## src/rtl/multidigit_code_converter.sv

```systemverilog
// Multi-digit BCD <-> Excess-3 converter.
// A request captures the whole input word, then one 4-bit digit is converted
// per clock, least-significant digit first. Digits outside the legal range of
// the selected source code pass through unchanged and are flagged in err_mask.
//
// Handshake: start is sampled only while busy=0. The rising edge that samples
// start=1 in IDLE is edge 0. Digit k is converted at edge k+1. done is high for
// exactly one cycle, between edge DIGITS and edge DIGITS+1. dout, err_mask and
// err are valid from that done cycle and hold until the next accepted start.
module multidigit_code_converter #(
  parameter int DIGITS = 4
) (
  input  logic                  clk,
  input  logic                  rst,
  input  logic                  start,
  input  logic                  mode,
  input  logic [4*DIGITS-1:0]   din,
  output logic                  busy,
  output logic                  done,
  output logic [4*DIGITS-1:0]   dout,
  output logic [DIGITS-1:0]     err_mask,
  output logic                  err
);

  localparam int IDX_W = (DIGITS > 1) ? $clog2(DIGITS) : 1;
  localparam logic [IDX_W-1:0] LAST_IDX = IDX_W'(DIGITS - 1);

  typedef enum logic [1:0] {
    IDLE = 2'd0,
    CONV = 2'd1,
    DONE = 2'd2
  } state_t;

  state_t                state_q, state_d;
  logic [IDX_W-1:0]      idx_q, idx_d;
  logic [4*DIGITS-1:0]   din_q, din_d;
  logic                  mode_q, mode_d;
  logic [4*DIGITS-1:0]   dout_q, dout_d;
  logic [DIGITS-1:0]     err_mask_q, err_mask_d;
  logic                  err_q, err_d;

  logic [3:0]            cur_digit;
  logic [3:0]            conv_digit;
  logic                  conv_bad;

  // Convert the digit currently selected by the index in the latched word.
  always_comb begin
    cur_digit  = din_q[4*int'(idx_q) +: 4];
    conv_digit = cur_digit;
    conv_bad   = 1'b0;
    if (!mode_q) begin
      // BCD -> Excess-3: only 0..9 are legal BCD digits.
      if (cur_digit <= 4'd9) begin
        conv_digit = cur_digit + 4'd3;
      end else begin
        conv_bad = 1'b1;
      end
    end else begin
      // Excess-3 -> BCD: only 3..12 are legal Excess-3 digits.
      if (cur_digit >= 4'd3 && cur_digit <= 4'd12) begin
        conv_digit = cur_digit - 4'd3;
      end else begin
        conv_bad = 1'b1;
      end
    end
  end

  // Next-state and datapath update for the IDLE/CONV/DONE sequencer.
  always_comb begin
    state_d    = state_q;
    idx_d      = idx_q;
    din_d      = din_q;
    mode_d     = mode_q;
    dout_d     = dout_q;
    err_mask_d = err_mask_q;
    err_d      = err_q;
    case (state_q)
      IDLE: begin
        if (start) begin
          din_d      = din;
          mode_d     = mode;
          dout_d     = '0;
          err_mask_d = '0;
          err_d      = 1'b0;
          idx_d      = '0;
          state_d    = CONV;
        end
      end
      CONV: begin
        dout_d[4*int'(idx_q) +: 4] = conv_digit;
        err_mask_d[idx_q]          = conv_bad;
        if (idx_q == LAST_IDX) begin
          // err must already be correct in the done cycle, so it is folded
          // from the completed mask on the edge that enters DONE.
          idx_d   = '0;
          err_d   = |err_mask_d;
          state_d = DONE;
        end else begin
          idx_d = idx_q + 1'b1;
        end
      end
      DONE: begin
        err_d   = |err_mask_q;
        state_d = IDLE;
      end
      default: begin
        state_d = IDLE;
      end
    endcase
  end

  // State and datapath registers; reset clears everything without a clock.
  always_ff @(posedge clk or posedge rst) begin
    if (rst) begin
      state_q    <= IDLE;
      idx_q      <= '0;
      din_q      <= '0;
      mode_q     <= 1'b0;
      dout_q     <= '0;
      err_mask_q <= '0;
      err_q      <= 1'b0;
    end else begin
      state_q    <= state_d;
      idx_q      <= idx_d;
      din_q      <= din_d;
      mode_q     <= mode_d;
      dout_q     <= dout_d;
      err_mask_q <= err_mask_d;
      err_q      <= err_d;
    end
  end

  assign busy     = (state_q != IDLE);
  assign done     = (state_q == DONE);
  assign dout     = dout_q;
  assign err_mask = err_mask_q;
  assign err      = err_q;

endmodule

```

## config.mk

```make
export PLATFORM = ihp-sg13g2
export DESIGN_NAME = multidigit_code_converter
export DESIGN_NICKNAME = d
export VERILOG_FILES = /design/src/rtl/multidigit_code_converter.sv
export SDC_FILE = /design/constraint.sdc
export NUM_CORES = 1
export LEC_CHECK = 0
export BUFFER_PORTS_ARGS = -buffer_cell sg13g2_buf_2
export CAP_MARGIN = 20
export CORE_ASPECT_RATIO = 0.5
export CORE_MARGIN = 30
export CORE_UTILIZATION = 42
export CTS_CLUSTER_SIZE = 4
export DETAILED_ROUTE_END_ITERATION = 12
export SLEW_MARGIN = 40
export SYNTH_ARGS = -nofsm -noshare
export SYNTH_HDL_FRONTEND = slang
export SYNTH_SLANG_ARGS = --single-unit
```

## constraint.sdc

```tcl
create_clock -name clk -period 1.8 [get_ports clk]
set_input_delay 0.36 -clock clk [delete_from_list [all_inputs] [get_ports clk]]
set_output_delay 0.36 -clock clk [all_outputs]
set_load 0.01 [all_outputs]
```

==> results of run 1 <==
logic make-up (layout without fill, tap and decap cells):
group / after synthesis / after routing / share of synthesized area (%)
AND/OR/NAND/NOR: 62 / 62 / 14.7
AO/OA/AOI/OAI: 44 / 44 / 11.4
XOR/XNOR: 2 / 2 / 0.776
buffers and inverters: 17 / 87 / 5.38
flip-flops: 42 / 42 / 55.0
multiplexers: 22 / 22 / 12.8
stage by stage:
| step | area [sq um] | utilization [%] | hold slack [ps] | setup WS, ps | instances |
|---|---|---|---|---|---|
| 3_3_place_gp | 4130 | 48.4 | 275 | 353 | 244 |
| 2_1_floorplan | 3740 | - | 293 | 405 | 189 |
| 5_1_grt | 4290 | 50.3 | 286 | 131 | 259 |
| 4_1_cts | 4290 | 50.3 | 292 | 223 | 259 |
| 3_5_place_dp | 4130 | 48.4 | 279 | 259 | 244 |
| 6_report | 4290 | 50.3 | 288 | 221 | 259 |
cell type report:
| cell class | count | area (sq um) |
|---|---|---|
| fill | 492 | 4250 |
| multi-input combinational | 130 | 1480 |
| clock inverter | 6 | 32.7 |
| timing repair buffer | 64 | 546 |
| inverter | 8 | 43.5 |
| sequential | 42 | 2060 |
| clock buffer | 9 | 131 |
metal layers:
layer | up-vias | GRT usage (%) | wire, microns
Metal5 | - | 0 | 0
Metal4 | 0 | 0 | 91
Metal3 | 27 | 7.21 | 3490
Metal2 | 684 | 8.96 | 3480
Metal1 | 853 | - | -
sequential cells by signal, indices dropped and copies added, names as in the netlist:
| name | flops |
|---|---|
| din_q | 16 |
| err_mask | 4 |
| idx_q | 2 |
| state_q | 2 |
| mode_q | 1 |
| err | 1 |
| dout | 16 |
synthesized netlist by cell type:
cell | count | share of area [%]
nor2b_1 | 9 | 2.2
buf_8 | 1 | 0.63
o21ai_1 | 30 | 7.3
or4_1 | 1 | 0.39
and2_1 | 2 | 0.48
nand3_1 | 22 | 5.3
nand2_1 | 6 | 1.2
nand2b_1 | 5 | 1.2
mux2_1 | 18 | 8.7
nand2_2 | 1 | 0.29
nor2_1 | 9 | 1.7
mux4_1 | 4 | 4.1
or2_1 | 2 | 0.48
buf_1 | 6 | 1.2
nor4_1 | 3 | 0.87
a22oi_1 | 6 | 1.7
dfrbpq_1 | 42 | 55
xnor2_1 | 2 | 0.78
inv_1 | 8 | 1.2
nor3_1 | 1 | 0.24
nand4_1 | 1 | 0.29
a221oi_1 | 1 | 0.39
a21o_1 | 3 | 1.0
a21oi_1 | 4 | 0.97
buf_16 | 2 | 2.4
path summary, 6_finish.rpt:
check | endpoint | start | slack (ps)
worst max-delay path | dout[0] | idx_q[0] | 220
worst max register to register | dout[0] | idx_q[0] | 220
worst min register to register | dout[9] | dout[9] | 290
worst min-delay path | dout[9] | dout[9] | 290
min in group asynchronous | idx_q[0] | rst | 480
max in group asynchronous | err_mask[3] | rst | 870
critical path: cells and delay by family, from the launching register on:
kind / cells / cell delay [ps]
AOI/OAI and AO/OA: 3 / 450
xor gates and xnor gates: 1 / 170
DFF: 1 / 300
muxes: 1 / 380
and+or+nand+nor: 1 / 140
==> reports/metrics.yaml, run 1 <==
outcome: "completed"
n_antenna_cell: 0
dieArea_sq_um: 24500
cts_max_path_buffers: 2
grt_pass1_wl_microns: 10700
n_tap_cell: 0
dieWidth_microns: 194
fin_crit_sh_pct: 87.7
post-route-drc-count: 0
vias_per_cell: 6.04
min_path_cells: 2
start_kind: "register"
cts_made_buffers: 9
cap_violations: 0
wl_microns: 7070
antenna_found_initial: 0
hold_viol_final: 0
coreArea_sq_um: 8540
clock-sinks: 42
fmax_ghz: 0.633
layout_common_cells: "buf_2 (45), dfrbpq_1 (42), o21ai_1 (30)"
drt_iter0_markers: 61
fp-row-count: 17
cp_max_fo: 8
grt_pass1_vias: 1693
crit_path_top_delay_cell: "mux4_1"
netlist_area_sq_um: 3740
ys_ff_latch: 42
hp-class: "register to register"
ff2ff_path_depth: 6
synth_cell_types: 25
clock-root-buffer: "buf_4"
area_growth_pct: 14.7
die_h_microns: 127
synth_nets: 209
worst_slew_pin_slew_ps: 302
hpwlAfterDp_microns: 5610
setup_viol_count_final: 0
gp_congestion: 0.518
min_period_ps: 1580
drv_fanout: 0
start_util_pct: 43.8
io_pins: 43
yosysWarningCount: 1
num_vias: 1564
clock_skew_ps: 3.02
htree_num_levels: 3
setup_tns_ps: 0
grt-ovfl-total: 0
dr.pass1.iters: 4
cts_resized: 0
slew_headroom_pct: 87.9
arrival_ps: 1680
clk_latency_ps: 230
critPathKind: "register to register"
portBuffers: 42
cts_tree: "built"
drtAntennaViolNets: 0
avgSynthCellArea_sq_um: 19.8
cts_setup_buffers: 0
grt_max_degree: 9
drive_gt1_share_pct: 21.2
wl_per_cell_microns: 27.3
cpPeakStageDelay_ps: 380
hold_buffers: 0
finalMaxSlewViolations: 0
rsz0062_at_grt: "false"
nets: 275
synth-seq-area-share_pct: 55.0
path_clk_slew_ps: 40
crit_chain: "mux4_1 -> a21o_1 -> a22oi_1 -> nand2_2 -> xnor2_1 -> o21ai_1"
required_ps: 1900
worst_setup_path_end_kind: "register"
grt.total_usage_pct: 4.00
final_common_cell: "buf_2"
synth_cells: 189
Power of run 1 is not shown: default switching activity piles up to over one toggle a cycle in this logic, so the estimate is an artifact.
==> run 2: changes to the inputs <==
--- a/config.mk
+++ b/config.mk
@@ -5,6 +5,7 @@
 export SDC_FILE = /design/constraint.sdc
 export NUM_CORES = 1
 export LEC_CHECK = 0
+export ABC_AREA = 1
 export BUFFER_PORTS_ARGS = -buffer_cell sg13g2_buf_2
 export CAP_MARGIN = 20
 export CORE_ASPECT_RATIO = 0.5
@@ -12,6 +13,7 @@
 export CORE_UTILIZATION = 42
 export CTS_CLUSTER_SIZE = 4
 export DETAILED_ROUTE_END_ITERATION = 12
+export REMOVE_ABC_BUFFERS = 1
 export SLEW_MARGIN = 40
 export SYNTH_ARGS = -nofsm -noshare
 export SYNTH_HDL_FRONTEND = slang
==> reports/metrics.yaml, run 2 <==
outcome: "completed"
fp-row-count: 17
leakage_uw: 0.283
min_path_cells: 3
netlist_area_sq_um: 3900
drt_iter0_markers: 66
hold_buffers: 0
cts_resized: 0
n_tap_cell: 0
crit_chain: "buf_1 -> inv_2 -> nand2_2 -> nor2b_1 -> nor2_1 -> nand2_2 -> nand2_2 -> nand2_2 -> nand2_2 -> nand3_1 -> nand2_2 -> xnor2_1 -> o21ai_1"
synth_cells: 250
placed_area_sq_um: 4300
synthTopCellsByArea: "dfrbpq_1 (53%), nand2_1 (8.6%), o21ai_1 (6.7%)"
area_growth_pct: 14.5
rsz0062_at_grt: "false"
clock-sinks: 42
n_antenna_cell: 0
cp_common_cell: "nand2_2"
clock_skew_ps: 4.88
crit_path_end: "dout[4]"
worst_slew_pin_slew_ps: 298
slew_headroom_pct: 88.1
dpl_worst_slack_ps: 282
crit_path_top_delay_cell: "dfrbpq_1"
antenna_found_initial: 0
hpwlAfterDp_microns: 6260
grt_max_degree: 9
wl_microns: 7560
grt_pass1_wl_microns: 11800
vias_per_cell: 5.43
finalMaxSlewViolations: 0
dieWidth_microns: 196
combPwrFrac_pct: 40.9
drv_fanout: 0
avgSynthCellArea_sq_um: 15.6
num_vias: 1722
instances_no_fill: 317
clk_latency_ps: 230
cts_made_buffers: 9
regArea_sq_um: 2060
wl_per_cell_microns: 23.9
sw_frac_of_total_pct: 34.6
cp_max_fo: 6
grt-ovfl-total: 0
nets: 333
layout_common_cells: "inv_1 (46), nand2_1 (46), buf_2 (43)"
cts_setup_buffers: 0
coreArea_sq_um: 8730
netlist_top_cells_count: "nand2_1 (46), dfrbpq_1 (42), inv_1 (40)"
grt.total_usage_pct: 4.18
synth-main-ff-cell: "dfrbpq_1"
cpPeakStageDelay_ps: 260
start_kind: "register"
cts_max_path_buffers: 2
io_pins: 43
worst_setup_path_end_kind: "register"
hp-class: "input port to register"
final.fill_count: 540
r2r_slack_ps: 260
post-route-drc-count: 0
start_util_pct: 44.7
dieArea_sq_um: 25200
ff2ff_path_depth: 13
dr.pass1.iters: 4
fmax_ghz: 0.648
drive_gt1_share_pct: 23.0
cap_violations: 0
multi_input_area_sq_um: 1530
critPathKind: "register to register"
clkPwrFrac_pct: 10.1
yosys.area.top_type: "dfrbpq_1"
hold_viol_final: 0
drtAntennaViolNets: 0
die_h_microns: 128
fin_crit_sh_pct: 85.8
netlist.area_leader.share_pct: 52.7
power_switching_uw: 1390
dp_cells: 302
setup_viol_count_final: 0
r2r-start: "idx_q[1]"
startpoint: "idx_q[1]"
final_cell_area_sq_um: 4470
yosysWarningCount: 1
path_clk_slew_ps: 40
clock-root-buffer: "buf_4"
ys_ff_latch: 42
cts_tree: "built"
p_int_uw: 2620
required_ps: 1910
gp_congestion: 0.503
arrival_ps: 1650
seqPwrFrac_pct: 49.0
power_uw: 4010
irDropWorstVdd_v: 0.0114
fin_ws_ps: 256
grt_pass1_vias: 1870
synth-seq-area-share_pct: 52.7
htree_num_levels: 3
r2r_end: "dout[4]"
portBuffers: 42
setup_tns_ps: 0
synth_most_common_cell: "nand2_1"
power_density_nw_per_um2: 898
synth_cell_types: 20
min_period_ps: 1540
## run 2: cell types whose count changed after synthesis, sizes merged, moves of 4 or more
cell / previous run / this run
mux4: 4 / 0
a21oi: 4 / 9
nand2: 7 / 60
inv: 8 / 42
mux2: 18 / 13
buf: 9 / 4
nor2b: 9 / 5
nor2: 9 / 19
## run 2: cells by family (layout without fill, tap and decap cells)
family | after synthesis | after routing | share of synthesized area, %
AND/OR/NAND/NOR | 106 | 106 | 22.7
buffers and inverters | 46 | 113 | 8.09
AO/OA/AOI/OAI | 42 | 42 | 10.0
flip-flops | 42 | 42 | 52.7
multiplexers | 13 | 13 | 6.05
XOR/XNOR | 1 | 1 | 0.372
## run 2: how the worst min path moves through the flow
stage                          from        end
after global placement      dout[0]    dout[0]
final                          mode     mode_q
after global routing         din[1]   din_q[1]
after floorplan           din_q[11]  din_q[11]
after detailed placement    dout[5]    dout[5]
after CTS                      mode     mode_q
## run 2: cell type report
| type | instances | share of cell area [%] |
|---|---|---|
| Clock buffer | 9 | 2.93 |
| Clock inverter | 6 | 0.731 |
| Inverter | 42 | 5.20 |
| Multi-Input combinational cell | 162 | 34.2 |
| Sequential cell | 42 | 46.1 |
| Timing Repair Buffer | 56 | 10.8 |
## run 2: metrics by stage
step	hold WS (ps)	util [%]
6_report	299	51.2
5_1_grt	281	51.2
4_1_cts	286	51.2
3_5_place_dp	290	49.3
3_3_place_gp	284	49.3
2_1_floorplan	281	-
## run 2: layer usage
metal | routed length [microns] | part of all wire (%) | vias up | global-route usage, %
Metal5 | 0 | 0 | - | 0
Metal4 | 85 | 1.1 | 0 | 0
Metal3 | 3630 | 48 | 19 | 7.35
Metal2 | 3850 | 51 | 744 | 9.66
Metal1 | - | - | 959 | -
## run 2: power groups by stage
stage / Combinational, uW / Sequential [uW] / Clock [uW]
final: 1640 / 1960 / 403
after global routing: 1840 / 2000 / 454
after CTS: 1640 / 1970 / 418
after detailed placement: 1640 / 1990 / 0
after global placement: 1590 / 1980 / 0
after floorplan: 1120 / 1990 / 0
## run 2: critical path: cells and delay by family, from the launching register on
kind | cells | cell delay, ps
xor+xnor | 1 | 190
compound gates | 1 | 90
flops | 1 | 260
simple gates | 9 | 670
buf+inv | 2 | 230
No activity file was read; power rests on OpenSTA's default activity.
==> run 3: changes to the inputs <==
--- a/config.mk
+++ b/config.mk
@@ -5,7 +5,7 @@
 export SDC_FILE = /design/constraint.sdc
 export NUM_CORES = 1
 export LEC_CHECK = 0
-export ABC_AREA = 1
+export ABC_AREA = 0
 export BUFFER_PORTS_ARGS = -buffer_cell sg13g2_buf_2
 export CAP_MARGIN = 20
 export CORE_ASPECT_RATIO = 0.5
==> reports/metrics.yaml, run 3 (synthesized netlist as in run 1, its figures left out) <==
gp_congestion: 0.507
setup_tns_ps: 0
outcome: "completed"
finalMaxSlewViolations: 0
drtAntennaViolNets: 0
layout_common_cells: "buf_2 (45), dfrbpq_1 (42), o21ai_1 (30)"
cp_max_fo: 7
cts_resized: 0
vias_per_cell: 6.05
clock_skew_ps: 4.69
cap_violations: 0
min_period_ps: 1540
start_util_pct: 43.8
hold_buffers: 0
hp-class: "register to register"
hpwlAfterDp_microns: 5840
power_uw: 4110
antenna_found_initial: 0
grt_max_degree: 9
leakage_uw: 0.284
coreArea_sq_um: 8540
htree_num_levels: 3
final_common_cell: "buf_2"
fp-row-count: 17
grt_pass1_wl_microns: 11200
cts_tree: "built"
worst_setup_path_end_kind: "register"
clock-root-buffer: "buf_4"
io_pins: 43
dr.pass1.iters: 4
n_tap_cell: 0
dieArea_sq_um: 24500
clock-sinks: 42
start_kind: "register"
required_ps: 1890
drv_fanout: 0
worst_slew_pin_slew_ps: 301
path_clk_slew_ps: 40
n_antenna_cell: 0
cts_setup_buffers: 0
critPathKind: "register to register"
irDropWorstVdd_v: 0.00951
grt_pass1_vias: 1658
wl_per_cell_microns: 27.8
nets: 279
cts_made_buffers: 9
die_h_microns: 127
post-route-drc-count: 0
fmax_ghz: 0.650
portBuffers: 42
setup_viol_count_final: 0
rsz0062_at_grt: "false"
drt_iter0_markers: 91
cts_max_path_buffers: 2
slew_headroom_pct: 88.0
grt.total_usage_pct: 4.16
grt-ovfl-total: 0
area_growth_pct: 15.5
arrival_ps: 1630
drive_gt1_share_pct: 20.9
dieWidth_microns: 194
fin_crit_sh_pct: 85.4
power_density_nw_per_um2: 951
num_vias: 1590
clk_latency_ps: 230
wl_microns: 7310
hold_viol_final: 0
==> run 3: worst paths after layout <==
| check | from | to | slack, ps | cells past startpoint |
|---|---|---|---|---|
| max | idx_q[0] | dout[8] | 260 | 6 |
| max in group asynchronous | rst | dout[11] | 870 | 4 |
| min reg2reg | dout[1] | dout[1] | 290 | 2 |
| min in group asynchronous | rst | din_q[1] | 470 | 2 |
| max reg2reg | idx_q[0] | dout[8] | 260 | 6 |
| min | dout[1] | dout[1] | 290 | 2 |
==> run 3: power by group <==
group / internal, uW / switching (uW)
clock network: 194 / 212
logic: 754 / 913
registers: 1850 / 191
==> run 3: cell type report <==
class,instances,area (sq um)
multi-input cells,130,1480
repair buffers,68,575
flip-flops and latches,42,2060
clock inverters,6,32.7
fillers,500,4220
clock buffers,9,131
inverters,8,43.5
==> run 3: layer usage <==
metal	global-route usage, %	vias to the layer above	routed length (microns)
Metal2	9.84	706	3770
Metal5	0	-	0
Metal3	7.04	16	3460
Metal1	-	868	-
Metal4	0.0731	0	67
==> run 3: critical path: stages (launching register included) <==
cell      delay, ps
dfrbpq_1        280
mux4_1          350
a21o_1          150
a22oi_1         150
nand2_2         130
xnor2_1         200
o21ai_1         140
==> run 3: metrics by stage <==
step	instance area (sq um)	util (%)	worst slack, ps	cells	hold WS, ps
floorplan	3590	-	337	180	293
global placement	4160	48.7	337	248	278
detailed placement	4160	48.7	267	248	281
CTS	4320	50.6	250	263	293
global route	4320	50.6	132	263	291
finish	4320	50.6	263	263	293
